[src/rtl/serial_arith_pkg.sv]
// Shared definitions for the serial arithmetic blocks.
// State encoding, operand width and default mask/key values.
package serial_arith_pkg;

    localparam int WIDTH = 8;
    localparam int CNT_W = $clog2(WIDTH);

    localparam logic [WIDTH-1:0] DEF_A_MASK = 8'hC1;
    localparam logic [WIDTH-1:0] DEF_B_MASK = 8'hC7;
    localparam logic [WIDTH-1:0] DEF_KEY    = 8'hA5;

    typedef enum logic [2:0] {
        IDLE = 3'd0,
        SUB  = 3'd1,
        DONE = 3'd2,
        DLY0 = 3'd3,
        DLY1 = 3'd4,
        DLY2 = 3'd5,
        DLY3 = 3'd6,
        DLY4 = 3'd7
    } state_t;

endpackage

[src/rtl/full_sub_bit.sv]
// Combinational 1-bit full subtractor: d = a - b - bin.
module full_sub_bit (
    input  logic a,
    input  logic b,
    input  logic bin,
    output logic d,
    output logic bout
);

    assign d    = a ^ b ^ bin;
    assign bout = (~a & b) | (~a & bin) | (b & bin);

endmodule

[src/rtl/sub_serial.sv]
// Bit-serial masked 8-bit subtractor, LSB first, with a key-gated
// control FSM that runs a decoy chain on a wrong key.
module sub_serial
    import serial_arith_pkg::*;
#(
    parameter logic [WIDTH-1:0] A_MASK = DEF_A_MASK,
    parameter logic [WIDTH-1:0] B_MASK = DEF_B_MASK,
    parameter logic [WIDTH-1:0] KEY    = DEF_KEY
) (
    input  logic             clk,
    input  logic             rst,
    input  logic             en,
    input  logic [WIDTH-1:0] key,
    input  logic [WIDTH-1:0] a,
    input  logic [WIDTH-1:0] b,
    output logic [WIDTH-1:0] out,
    output logic             borrow_out,
    output logic             done,
    output logic             busy
);

    state_t             state;
    state_t             state_n;
    logic [WIDTH-1:0]   a_reg;
    logic [WIDTH-1:0]   b_reg;
    logic [CNT_W-1:0]   count;
    logic               borrow;
    logic               load;
    logic               shift;
    logic               last;
    logic               d_bit;
    logic               b_next;

    full_sub_bit u_bit (
        .a    (a_reg[0]),
        .b    (b_reg[0]),
        .bin  (borrow),
        .d    (d_bit),
        .bout (b_next)
    );

    assign last = (count == CNT_W'(WIDTH - 1));

    always_ff @(posedge clk or negedge rst) begin
        if (!rst) begin
            state <= IDLE;
        end else begin
            state <= state_n;
        end
    end

    always_comb begin
        state_n = state;
        load    = 1'b0;
        shift   = 1'b0;
        unique case (state)
            IDLE, DONE: begin
                if (en) begin
                    if (key == KEY) begin
                        load    = 1'b1;
                        state_n = SUB;
                    end else begin
                        state_n = DLY0;
                    end
                end else begin
                    state_n = IDLE;
                end
            end
            SUB: begin
                shift = 1'b1;
                if (last) begin
                    state_n = DONE;
                end
            end
            DLY0: state_n = DLY1;
            DLY1: state_n = DLY2;
            DLY2: state_n = DLY3;
            DLY3: state_n = DLY4;
            DLY4: state_n = IDLE;
        endcase
    end

    // Decoy states fall through both branches, so the datapath holds.
    always_ff @(posedge clk or negedge rst) begin
        if (!rst) begin
            a_reg      <= '0;
            b_reg      <= '0;
            out        <= '0;
            count      <= '0;
            borrow     <= 1'b0;
            borrow_out <= 1'b0;
        end else if (load) begin
            a_reg  <= a ^ A_MASK;
            b_reg  <= b ^ B_MASK;
            out    <= '0;
            count  <= '0;
            borrow <= 1'b0;
        end else if (shift) begin
            a_reg  <= a_reg >> 1;
            b_reg  <= b_reg >> 1;
            out    <= {d_bit, out[WIDTH-1:1]};
            count  <= count + 1'b1;
            borrow <= b_next;
            if (last) begin
                borrow_out <= b_next;
            end
        end
    end

    assign done = (state == DONE);
    assign busy = (state == SUB) || (state >= DLY0);

endmodule

[config.mk]
export PLATFORM = asap7
export DESIGN_NAME = sub_serial
export DESIGN_NICKNAME = d
export VERILOG_FILES = /design/src/rtl/serial_arith_pkg.sv /design/src/rtl/full_sub_bit.sv /design/src/rtl/sub_serial.sv
export SDC_FILE = /design/constraint.sdc
export NUM_CORES = 1
export LEC_CHECK = 0
export BUFFER_PORTS_ARGS = -buffer_cell BUFx2_ASAP7_75t_R
export CAP_MARGIN = 20
export CORE_ASPECT_RATIO = 0.9
export CORE_MARGIN = 1
export CORE_UTILIZATION = 45
export CORNER = TC
export DETAILED_ROUTE_END_ITERATION = 10
export GPL_ROUTABILITY_DRIVEN = 0
export HOLD_SLACK_MARGIN = 15.0
export MAX_ROUTING_LAYER = M5
export PLACE_DENSITY = 0.69
export SKIP_CTS_REPAIR_TIMING = 1
export SYNTH_ARGS = -nofsm -noshare
export SYNTH_HDL_FRONTEND = slang
export SYNTH_SLANG_ARGS = --single-unit
[constraint.sdc]
# times in ps, capacitances in fF
create_clock -name clk -period 300 [get_ports clk]
set_clock_uncertainty 5 [all_clocks]
set_input_delay 30 -clock clk [delete_from_list [all_inputs] [get_ports clk]]
set_output_delay 30 -clock clk [all_outputs]
set_load 2 [all_outputs]
## Word level (Yosys, flattened, before mapping)

Index checks and enable logic that the tools add are counted.

| cells by class | value |
|---|---|
| add/subtract/negate cells | 1 |
| order comparisons | 1 |
| equality and inequality tests | 10 |
| mux-type cells | 18 |
| bitwise operators | 11 |
| reductions and logical operators | 5 |

Operators by type and width:

| kind | count |
|---|---|
| 8-bit 2-to-1 mux | 6 |
| 3-bit one-hot mux with 7 select lines | 1 |
| 3-bit == test, second input constant | 5 |
| 3-bit 2-to-1 mux | 4 |
| 8-bit == test, second input constant | 1 |
| 3-bit by 2-bit == test with 1-bit output, second input constant | 2 |
| 1-bit 2-to-1 mux | 6 |
| 5-bit inverter | 1 |
| 3-bit by 1-bit adder with 3-bit output, second input constant | 1 |
| 1-bit AND | 3 |
| 3-bit by 1-bit == test with 1-bit output, second input constant | 1 |
| 3-bit by 2-bit >= comparator with 1-bit output, second input constant | 1 |
| 3-bit zero test | 1 |
| 3-bit inverter | 1 |
| 3-bit AND reduction | 1 |
| 2-bit 2-to-1 mux | 1 |
| 2-bit != test, second input constant | 1 |
| 1-bit inverter | 2 |
| 1-bit bitwise OR | 2 |
| 2-bit nonzero test | 1 |
| 2-bit OR reduction | 1 |
| 1-bit bitwise XOR | 2 |
| 1-bit logical OR | 1 |

| word-level totals | value |
|---|---|
| bits in registers | 32 |
| input port bits | 27 |
| output and inout bits | 11 |
| logic and storage cells | 53 |

## Longest topological paths before layout

Gate-level depths: netlist (run 1).

| depth | value |
|---|---|
| depth after elaboration | 6 |
| mapped depth | 7 |
| gate-level depth less buffers | 4 |

## Cells and area by module

A second synthesis (run 1) with hierarchy kept.

| second synthesis, totals | value |
|---|---|
| cell total of the unflattened synthesis | 159 |
| area total of the unflattened synthesis | 23.897 um^2 |

Modules (own cells, without submodules):

| module | times used | cells an instance | area each (um^2) | sequential area each (um^2) |
|---|---|---|---|---|
| sub_serial | 1 | 156 | 23.547 | 12.131 |
| full_sub_bit | 1 | 3 | 0.350 | 0.000 |

## Worst setup path before layout (run 1)

Ideal clock, no wire load.

| timing path | value |
|---|---|
| path kind | register to register |
| start | register state[2] |
| end | register count[1] |
| setup time | 20.6 ps |
| arrival time | 224.8 ps |
| required time | 274.4 ps |
| path slack | 49.6 ps |
| cell stages (with the launch flop) | 7 |
| buffers on the path | 2 |
| clock period less this slack | 250.4 ps |
| cell sequence | DFFASRHQNx1 > INVx1 > OR3x1 > BUFx2 > BUFx4f > OAI21x1 > AND3x1 |

| between the ends | value |
|---|---|
| longest elaborated chain between the ends | 4 |
| elaborated cells on any way between the ends | 8 |
| classes of those cells | eq/ne: 2; mux: 3; reduce/logical: 3 |

RTL lines:

| item | RTL line | source |
|---|---|---|
| start, declared | sub_serial.sv:22 | `state_t state;` |
| start signal, assigned | sub_serial.sv:48 | `state <= state_n;` |
| 3-bit by 2-bit == test with 1-bit output or 3-bit zero test (tied branches) | sub_serial.sv:56 | `unique case (state)` |
| 2-bit OR reduction | sub_serial.sv:56 |  |
| 1-bit 2-to-1 mux | sub_serial.sv:56 |  |
| 3-bit 2-to-1 mux or 2-bit nonzero test (tied branches) | -- |  |
| end signal, assigned | sub_serial.sv:102 | `count <= count + 1'b1;` |
| end, declared | sub_serial.sv:26 | `logic [CNT_W-1:0] count;` |

Parallel ways exist; a longest one is shown, timed or not.
A chain may end at the register's enable or synchronous reset.

## Final worst setup path (run 1)

| timing path | value |
|---|---|
| start | register state[0] |
| end | register out[1] |

| between the ends | value |
|---|---|
| longest elaborated chain between the ends | 4 |
| elaborated cells on any way between the ends | 8 |
| classes of those cells | eq/ne: 2; mux: 3; reduce/logical: 3 |

RTL lines:

| item | RTL line | source |
|---|---|---|
| 3-bit by 2-bit == test with 1-bit output or 3-bit zero test (tied branches) | sub_serial.sv:56 |  |
| 2-bit OR reduction | sub_serial.sv:56 |  |
| 1-bit 2-to-1 mux | sub_serial.sv:56 |  |
| 8-bit 2-to-1 mux or 2-bit nonzero test (tied branches) | -- |  |
| end signal, assigned | sub_serial.sv:101 | `out <= {d_bit, out[WIDTH-1:1]};` |
| end, declared | sub_serial.sv:16 | `output logic [WIDTH-1:0] out,` |

Parallel ways exist; a longest one is shown, timed or not.

==> results.cfg, run 1 <==
[grt]
grt_use_total_pct = 8.06
grt_pass1_wl_um = 661
grt_pass1_vias = 1582
grt_overflow_total = 0
grt_start_max_net_pins = 33

[worst_hold_path]
hp-class = input port to asynchronous set/reset pin

[flow_run]
maxCapViolCount = 0

[yosys]
synthTopCellsByArea = DFFASRHQNx1 52%, AO21x2 5.7%, AND3x1 5.6%
syn_avg_cell_area_sq_um = 0.150
yosys_warnings = 1
synth-seq-cells = 32
synth_cells = 156
seq_area_frac_synth_pct = 51.9
synth_cell_types = 26
synthArstFlopShare_pct = 100
yosys.area.top_type = DFFASRHQNx1
synth_most_common_cell = DFFASRHQNx1
synthFlopType = DFFASRHQNx1
synth_top_area_share_pct = 51.9
netlist_area_sq_um = 23.4
ys_top_cells_by_count = 32 x DFFASRHQNx1, 30 x INVx1, 15 x AND3x1

[critical_path]
critPathSlowestCell = DFFASRHQNx1
crit_arrival_ps = 292
crit_path_max_incr_delay_ps = 92
path_class = flop to flop
rr_worst_depth = 4
worstSetupEndpointType = flop
r2r_slack_ps = 37
crit_path_start = state[0]$_DFFE_PN0P_
crit_fanout = 16
crit-reg2reg-launch = state[0]$_DFFE_PN0P_
critical_path.cell_chain = INVx1 -> AND3x1 -> BUFx3 -> AO21x1
start_kind = flop
r2r_end = out[1]$_DFFE_PN0P_
endpoint = out[1]$_DFFE_PN0P_
crit_required_ps = 329

[clock_tree]
cts_sinks = 32
cts_buffer_depth = 2
h-tree-depth = 2
cts_tree = done
clk_pin_slew_ps = 31
numCtsBuffers = 5
clock_latency_ps = 51
root_buffer = BUFx2

[detailed_routing]
wl_m2_um = 165
drt-vias-per-instance = 5.57
drc = 0
drt-wirelength-per-cell_um = 1.35
wl_um = 412
m4_length_um = 39
vias = 1704
antenna_left = 0
dr.pass1.iters = 3
route.m3.wl_um = 184
drt_iter0_markers = 44

[timing]
slew_headroom_pct = 57.7
tns_ps = 0
setup_viol = 0
worstMarginPinSlew_ps = 135
slew_violations = 0
period_share_pct = 87.6
fmax_ghz = 3.80
period_needed_ps = 263
final-hold-violation-count = 0
rsz0062_at_grt = no

[layout]
num-nets-final = 284
drive_gt1_share_pct = 37.9
layout.cells.non_filler = 306
n_antenna_cell = 0
syn2layout_area_growth_pct = 33.0

[pwr]
ir_drop_v = 0.00424
power.total_mw = 0.528
leakage_nw = 21.2
cellPowerDensity_nw_per_um2 = 17000

[floorplanning]
die_h_um = 8.84
rows = 25
dieArea_sq_um = 84.8
die_w_um = 9.59
io_pins = 38
start_util_pct = 45.8
coreArea_sq_um = 51.0

[run_status]
status = finished clean

[placed_design]
dp.cells = 270
port_buffers = 37
dp_hpwl_um = 303
[report_power, final]
part	internal, mW	switching [mW]	leakage (nW)
combinational	0.117	0.116	15.4
sequential	0.178	0.0371	4.96
clock	0.0392	0.0400	0.819
total	0.335	0.194	21.2
[cell usage in the layout (no fill, tap or decap)]
cell type and count:
AND2x2 1, AND3x1 15, AND4x1 2, AO21x1 12, AO21x2 13, AO221x1 1
AO22x1 8, BUFx2 71, BUFx3 5, BUFx8 2, DFFASRHQNx1 32, FAx1 1
INVx1 30, NAND2x1 3, NAND2x2 1, NOR2x1 4, OA21x2 2, OAI21x1 4
OAI22x1 6, OR2x2 1, OR3x1 6, OR4x1 1, OR5x1 2, TIEHIx1 32
XNOR2x2 1
[logic make-up after synthesis]
family / Yosys count / synth area share, %
AO/OA/AOI/OAI: 46 / 21.9
XOR/XNOR: 1 / 0.687
adder cells (fa/ha/maj): 1 / 0.874
buffers and inverters: 39 / 10.2
flip-flops: 32 / 51.9
other: 1 / 0.187
AND/OR/NAND/NOR: 36 / 14.2
[cell type report]
cell class / instances / area [sq um]
fillers: 280 / 20.0
multi-input cells: 84 / 8.79
tie cells: 32 / 1.40
repair buffers: 71 / 5.25
well taps: 50 / 1.46
inverters: 30 / 1.31
clock buffers: 7 / 0.714
flip-flops and latches: 32 / 12.1
[critical path: cells and delay by family (launching register included)]
family	cells	cell delay, ps
compound gates	1	21
flops	1	92
buf+inv	2	62
simple gates	1	66
[worst min-delay path by stage]
stage | end | slack (ps)
after CTS | b_reg[7]$_DFFE_PN0P_ | -23
after detailed placement | a_reg[7]$_DFFE_PN0P_ | 38
after floorplan | a_reg[0]$_DFFE_PN0P_ | 4
after global placement | b_reg[7]$_DFFE_PN0P_ | 38
final | a_reg[5]$_DFFE_PN0P_ | 22
after global routing | a_reg[2]$_DFFE_PN0P_ | 25
[stage by stage]
| stage | utilization (%) | worst slack, ps | hold slack [ps] | area [sq um] |
|---|---|---|---|---|
| after detailed placement | 55.3 | 38.9 | 38.0 | 28.2 |
| after global routing | 60.9 | 24.3 | 24.6 | 31.1 |
| after global placement | 55.3 | 43.8 | 37.5 | 28.2 |
| after floorplan | - | 49.6 | 3.84 | 24.7 |
| final | 60.9 | 37.1 | 21.8 | 31.1 |
| after CTS | 56.7 | 35.5 | -23.2 | 28.9 |
[per-layer routing]
| metal | track usage (%) | part of all wire [%] |
|---|---|---|
| M5 | 2.30 | 5.6 |
| M2 | 14.7 | 40 |
| M7 | - | 0 |
| M6 | - | 0 |
| M3 | 10.9 | 45 |
| M4 | 2.83 | 9.5 |
Power figures use the tool's default switching activity.
==> run 2, diff against run 1 <==
- ABC_AREA: unset -> 1
- PLACE_DENSITY: 0.69 -> 0.68
==> results.cfg, run 2 <==
[timing]
final-hold-violation-count = 0
setup_viol = 0
slew_violations = 0
period_share_pct = 90.1
rsz0062_at_grt = no
fmax_ghz = 3.70
worstMarginPinSlew_ps = 141
slew_headroom_pct = 56.1
fin_ws_ps = 29.8
period_needed_ps = 270
tns_ps = 0

[detailed_routing]
drt-wirelength-per-cell_um = 1.22
wl_um = 426
vias = 1784
antenna_left = 0
wl_m2_um = 190
drc = 0
drt-vias-per-instance = 5.10
dr.pass1.iters = 2
m4_length_um = 30
drt_iter0_markers = 25
route.m3.wl_um = 195

[grt]
grt_pass1_wl_um = 701
grt_overflow_total = 0
grt_pass1_vias = 1612
grt_start_max_net_pins = 33
grt_use_total_pct = 7.81

[critical_path]
start_kind = flop
crit_path_max_incr_delay_ps = 91
crit_family = flip-flops
worstSetupEndpointType = flop
crit_arrival_ps = 299
critPathSlowestCell = DFFASRHQNx1
cp_num_buf_inv = 2
path_class = flop to flop
critical_path.cell_chain = INVx2 -> AND3x1 -> BUFx3 -> AND2x2 -> AOI21x1 -> NAND2x2
crit_required_ps = 329
crit_fanout = 14

[layout]
syn2layout_area_growth_pct = 33.5
num-nets-final = 325
multi_input_area_sq_um = 11.4
drive_gt1_share_pct = 43.3
fillCellCount = 323
n_antenna_cell = 0
register_area_sq_um = 12.1
layout.cells.non_filler = 350
layout_common_cells = 78 x BUFx2, 33 x INVx1, 32 x DFFASRHQNx1, 32 x TIEHIx1, 28 x NAND2x1
layout_commonest_cell = BUFx2

[yosys]
yosys_warnings = 1
synth_top_area_share_pct = 46.9
synth_comb_area_leader = simple AND/OR/NAND/NOR gates
synth_most_common_cell = INVx1
yosys.area_share.simple_pct = 28.6
syn_avg_cell_area_sq_um = 0.138
synthArstFlopShare_pct = 100
seq_area_frac_synth_pct = 46.9
synthTopCellsByArea = DFFASRHQNx1 47%, NAND2x1 9.5%, AND2x2 7.8%
synth_xor_area_share_pct = 0.620
yosys.area.top_type = DFFASRHQNx1
synthFlopType = DFFASRHQNx1
synth_cells = 188
synth_cell_types = 22
synth_fa_ha_area_share_pct = 0.789
synth_compound_area_share_pct = 14.0
synth-seq-cells = 32
ys_top_cells_by_count = 33 x INVx1, 32 x DFFASRHQNx1, 28 x NAND2x1
netlist_area_sq_um = 25.9

[run_status]
status = finished clean

[floorplanning]
rows = 26
die_h_um = 9.19
start_util_pct = 46.4
dieArea_sq_um = 91.8
die_w_um = 9.99
coreArea_sq_um = 55.7
io_pins = 38

[placed_design]
dp_hpwl_um = 311
port_buffers = 37
place_ws_ps = 35.2
dp.cells = 306

[clock_tree]
cts_buffer_depth = 2
cts_sinks = 32
cts_tree = done
clk_pin_slew_ps = 32
numCtsBuffers = 5
h-tree-depth = 2
clock_latency_ps = 52
root_buffer = BUFx2

[pwr]
leakage_nw = 26.0
power.total_mw = 0.502
ir_drop_v = 0.00279
cellPowerDensity_nw_per_um2 = 14600

[worst_hold_path]
hp-class = input port to flop

[flow_run]
maxCapViolCount = 0
[run 2: area by class of cell]
type                    instances  share of cell area [%]
clock buffers                   7                    2.07
clock inverters                 1                   0.211
inverters                      35                    4.52
multi-input cells             114                    33.0
flip-flops and latches         32                    35.1
well taps                      52                    4.39
tie cells                      32                    4.05
repair buffers                 77                    16.6
[run 2: per-layer routing]
metal / part of all wire (%) / GRT usage, % / up-vias
M5: 2.1 / 1.55 / 0
M6: 0 / - / 0
M7: 0 / - / -
M4: 7.0 / 3.07 / 15
M2: 45 / 14.3 / 946
M1: - / - / 744
M3: 46 / 10.7 / 79
[run 2: worst register-to-register path, stage by stage, from the launching register on]
cell,delay [ps]
DFFASRHQNx1,91
INVx2,15
AND3x1,45
BUFx3,40
AND2x2,32
AOI21x1,13
NAND2x2,13
[run 2: stage by stage]
| stage | utilization (%) | area (sq um) | hold WS, ps |
|---|---|---|---|
| final | 62.0 | 34.5 | 22.2 |
| after global routing | 62.0 | 34.5 | 19.6 |
| after CTS | 57.2 | 31.9 | -22.6 |
| after detailed placement | 55.8 | 31.1 | 39.1 |
| after global placement | 55.8 | 31.1 | 37.9 |
| after floorplan | - | 27.2 | 3.84 |
[run 2: cells by family (layout without fill, tap and decap cells)]
logic type               after synthesis  in the layout
AND/OR/NAND/NOR                       78             78
flip-flops                            32             32
buffers and inverters                 41            120
AO/OA/AOI/OAI                         34             34
adder cells (fa/ha/maj)                1              1
other                                  1             32
XOR/XNOR                               1              1
[run 2: path summary, 6_finish.rpt]
check                      cells past startpoint  slack, ps              endpoint                  from
max                                            6         30  a_reg[4]$_DFFE_PN0P_  state[0]$_DFFE_PN0P_
min                                            5         22  b_reg[5]$_DFFE_PN0P_                  b[5]
max reg2reg                                    6         30  a_reg[4]$_DFFE_PN0P_  state[0]$_DFFE_PN0P_
min reg2reg                                    1         53  a_reg[7]$_DFFE_PN0P_  a_reg[7]$_DFFE_PN0P_
max in group asynchronous                      3        232  b_reg[7]$_DFFE_PN0P_                   rst
min in group asynchronous                      3         24  a_reg[5]$_DFFE_PN0P_                   rst
[run 2: power breakdown]
part | switching [mW] | internal, mW | total, mW
logic | 0.123 | 0.104 | 0.227
clock network | 0.0447 | 0.0405 | 0.0852
registers | 0.0282 | 0.162 | 0.190
total | 0.196 | 0.306 | 0.502
==> run 3, diff against run 2 <==
==> constraint.sdc (replaced) <==
# times in ps, capacitances in fF
create_clock -name clk -period 300 [get_ports clk]
set_clock_uncertainty 5 [all_clocks]
set_input_delay 45 -clock clk [delete_from_list [all_inputs] [get_ports clk]]
set_output_delay 45 -clock clk [all_outputs]
set_load 2 [all_outputs]
==> results.cfg, run 3 (synthesis results as in run 2) <==
[clock_tree]
h-tree-depth = 2
cts_tree = done
cts_buffer_depth = 2
clk_pin_slew_ps = 32
clock_latency_ps = 52
numCtsBuffers = 5
root_buffer = BUFx2
cts_sinks = 32

[detailed_routing]
drt-vias-per-instance = 5.13
antenna_left = 0
wl_um = 410
drc = 0
drt_iter0_markers = 24
vias = 1704
drt-wirelength-per-cell_um = 1.23
dr.pass1.iters = 2

[layout]
n_antenna_cell = 0
syn2layout_area_growth_pct = 28.4
final_design_area_no_fill_sq_um = 33.2
drive_gt1_share_pct = 39.6
layout_commonest_cell = BUFx2
layout_common_cells = 60 x BUFx2, 33 x INVx1, 32 x DFFASRHQNx1, 32 x TIEHIx1, 28 x NAND2x1
num-nets-final = 307
fillCellCount = 321

[timing]
worstMarginPinSlew_ps = 139
period_share_pct = 89.8
setup_viol = 0
rsz0062_at_grt = no
slew_violations = 0
tns_ps = 0
final-hold-violation-count = 0
slew_headroom_pct = 56.7
period_needed_ps = 269
fmax_ghz = 3.71

[pwr]
power.internal_mw = 0.303
ir_drop_v = 0.00283
p_sw_mw = 0.195
p_clk_share_pct = 17.1
leakage_nw = 24.7
cellPowerDensity_nw_per_um2 = 15000
seq_power_share_pct = 38.1
p_sw_share_pct = 39.1
combPwrFrac_pct = 44.8

[floorplanning]
coreArea_sq_um = 55.7
rows = 26
dieArea_sq_um = 91.8
io_pins = 38
start_util_pct = 46.4
die_h_um = 9.19
die_w_um = 9.99

[critical_path]
crit_fanout = 14
start_kind = flop
path_class = flop to flop
crit_path_start = state[0]$_DFFE_PN0P_
crit_arrival_ps = 298
crit_path_max_incr_delay_ps = 91
critical_path.cell_chain = INVx2 -> AND3x1 -> BUFx3 -> AND2x2 -> AOI21x1 -> NAND2x2
crit-reg2reg-launch = state[0]$_DFFE_PN0P_
critPathSlowestCell = DFFASRHQNx1
cp_num_buf_inv = 2
worstSetupEndpointType = flop
crit_family = flip-flops
crit_required_ps = 329

[placed_design]
dp_hpwl_um = 311
port_buffers = 37
dpl_cell_area_sq_um = 31.1

[worst_hold_path]
min-delay-start = b[5]
hp-class = input port to flop

[grt]
grt_use_total_pct = 7.81
grt_pass1_wl_um = 701
grt_pass1_vias = 1612
grt_start_max_net_pins = 33
grt_overflow_total = 0

[run_status]
status = finished clean

[flow_run]
maxCapViolCount = 0
## run 3: cell types whose count changed in the layout (fill, tap and decap cells not counted)
cell   before  now
BUFx2      78   60
## run 3: power by group through the flow
stage / Combinational [mW] / Clock (mW) / Sequential (mW)
after floorplan: 0.185 / 0 / 0.191
after global placement: 0.220 / 0 / 0.193
after detailed placement: 0.222 / 0 / 0.193
after CTS: 0.222 / 0.0864 / 0.190
after global routing: 0.238 / 0.0903 / 0.192
final: 0.223 / 0.0852 / 0.190
## run 3: tightest hold or removal path, cell delays in order
cell     delay [ps]
BUFx2            15
BUFx2            18
AOI21x1          10
NAND2x1           7
## run 3: layout make-up
cell class	instances	area, sq um	area share [%]
Multi-Input combinational cell	114	11.4	34.3
Tie cell	32	1.40	4.21
Clock inverter	1	0.0729	0.219
Sequential cell	32	12.1	36.5
Timing Repair Buffer	59	4.42	13.3
Tap cell	52	1.52	4.57
Clock buffer	7	0.714	2.15
Inverter	35	1.56	4.70
## run 3: through the flow
step / setup slack [ps] / hold WS (ps) / power [mW] / utilization [%] / cells
floorplan: 33.2 / 18.8 / 0.376 / - / 219
global placement: 38.9 / 52.9 / 0.413 / 55.8 / 306
detailed placement: 35.2 / 54.1 / 0.415 / 55.8 / 306
CTS: 30.7 / -7.56 / 0.499 / 57.2 / 314
global route: 20.4 / 16.5 / 0.521 / 59.6 / 332
finish: 30.7 / 20.1 / 0.499 / 59.6 / 332
## run 3: path summary, 6_finish.rpt
path / end / slack, ps / cells past startpoint
max: a_reg[3]$_DFFE_PN0P_ / 31 / 6
min: b_reg[5]$_DFFE_PN0P_ / 20 / 4
max reg2reg: a_reg[3]$_DFFE_PN0P_ / 31 / 6
min reg2reg: a_reg[7]$_DFFE_PN0P_ / 53 / 1
max in group asynchronous: state[1]$_DFFE_PN0P_ / 235 / 2
min in group asynchronous: a_reg[5]$_DFFE_PN0P_ / 23 / 2
## run 3: metal layers
layer  vias up  wire [um]  global-route usage [%]
M6           0          0                       -
M1         708          -                       -
M2         897        178                    14.3
M4          15         32                    3.07
M3          84        189                    10.7
M7           -          0                       -
M5           0          9                    1.55
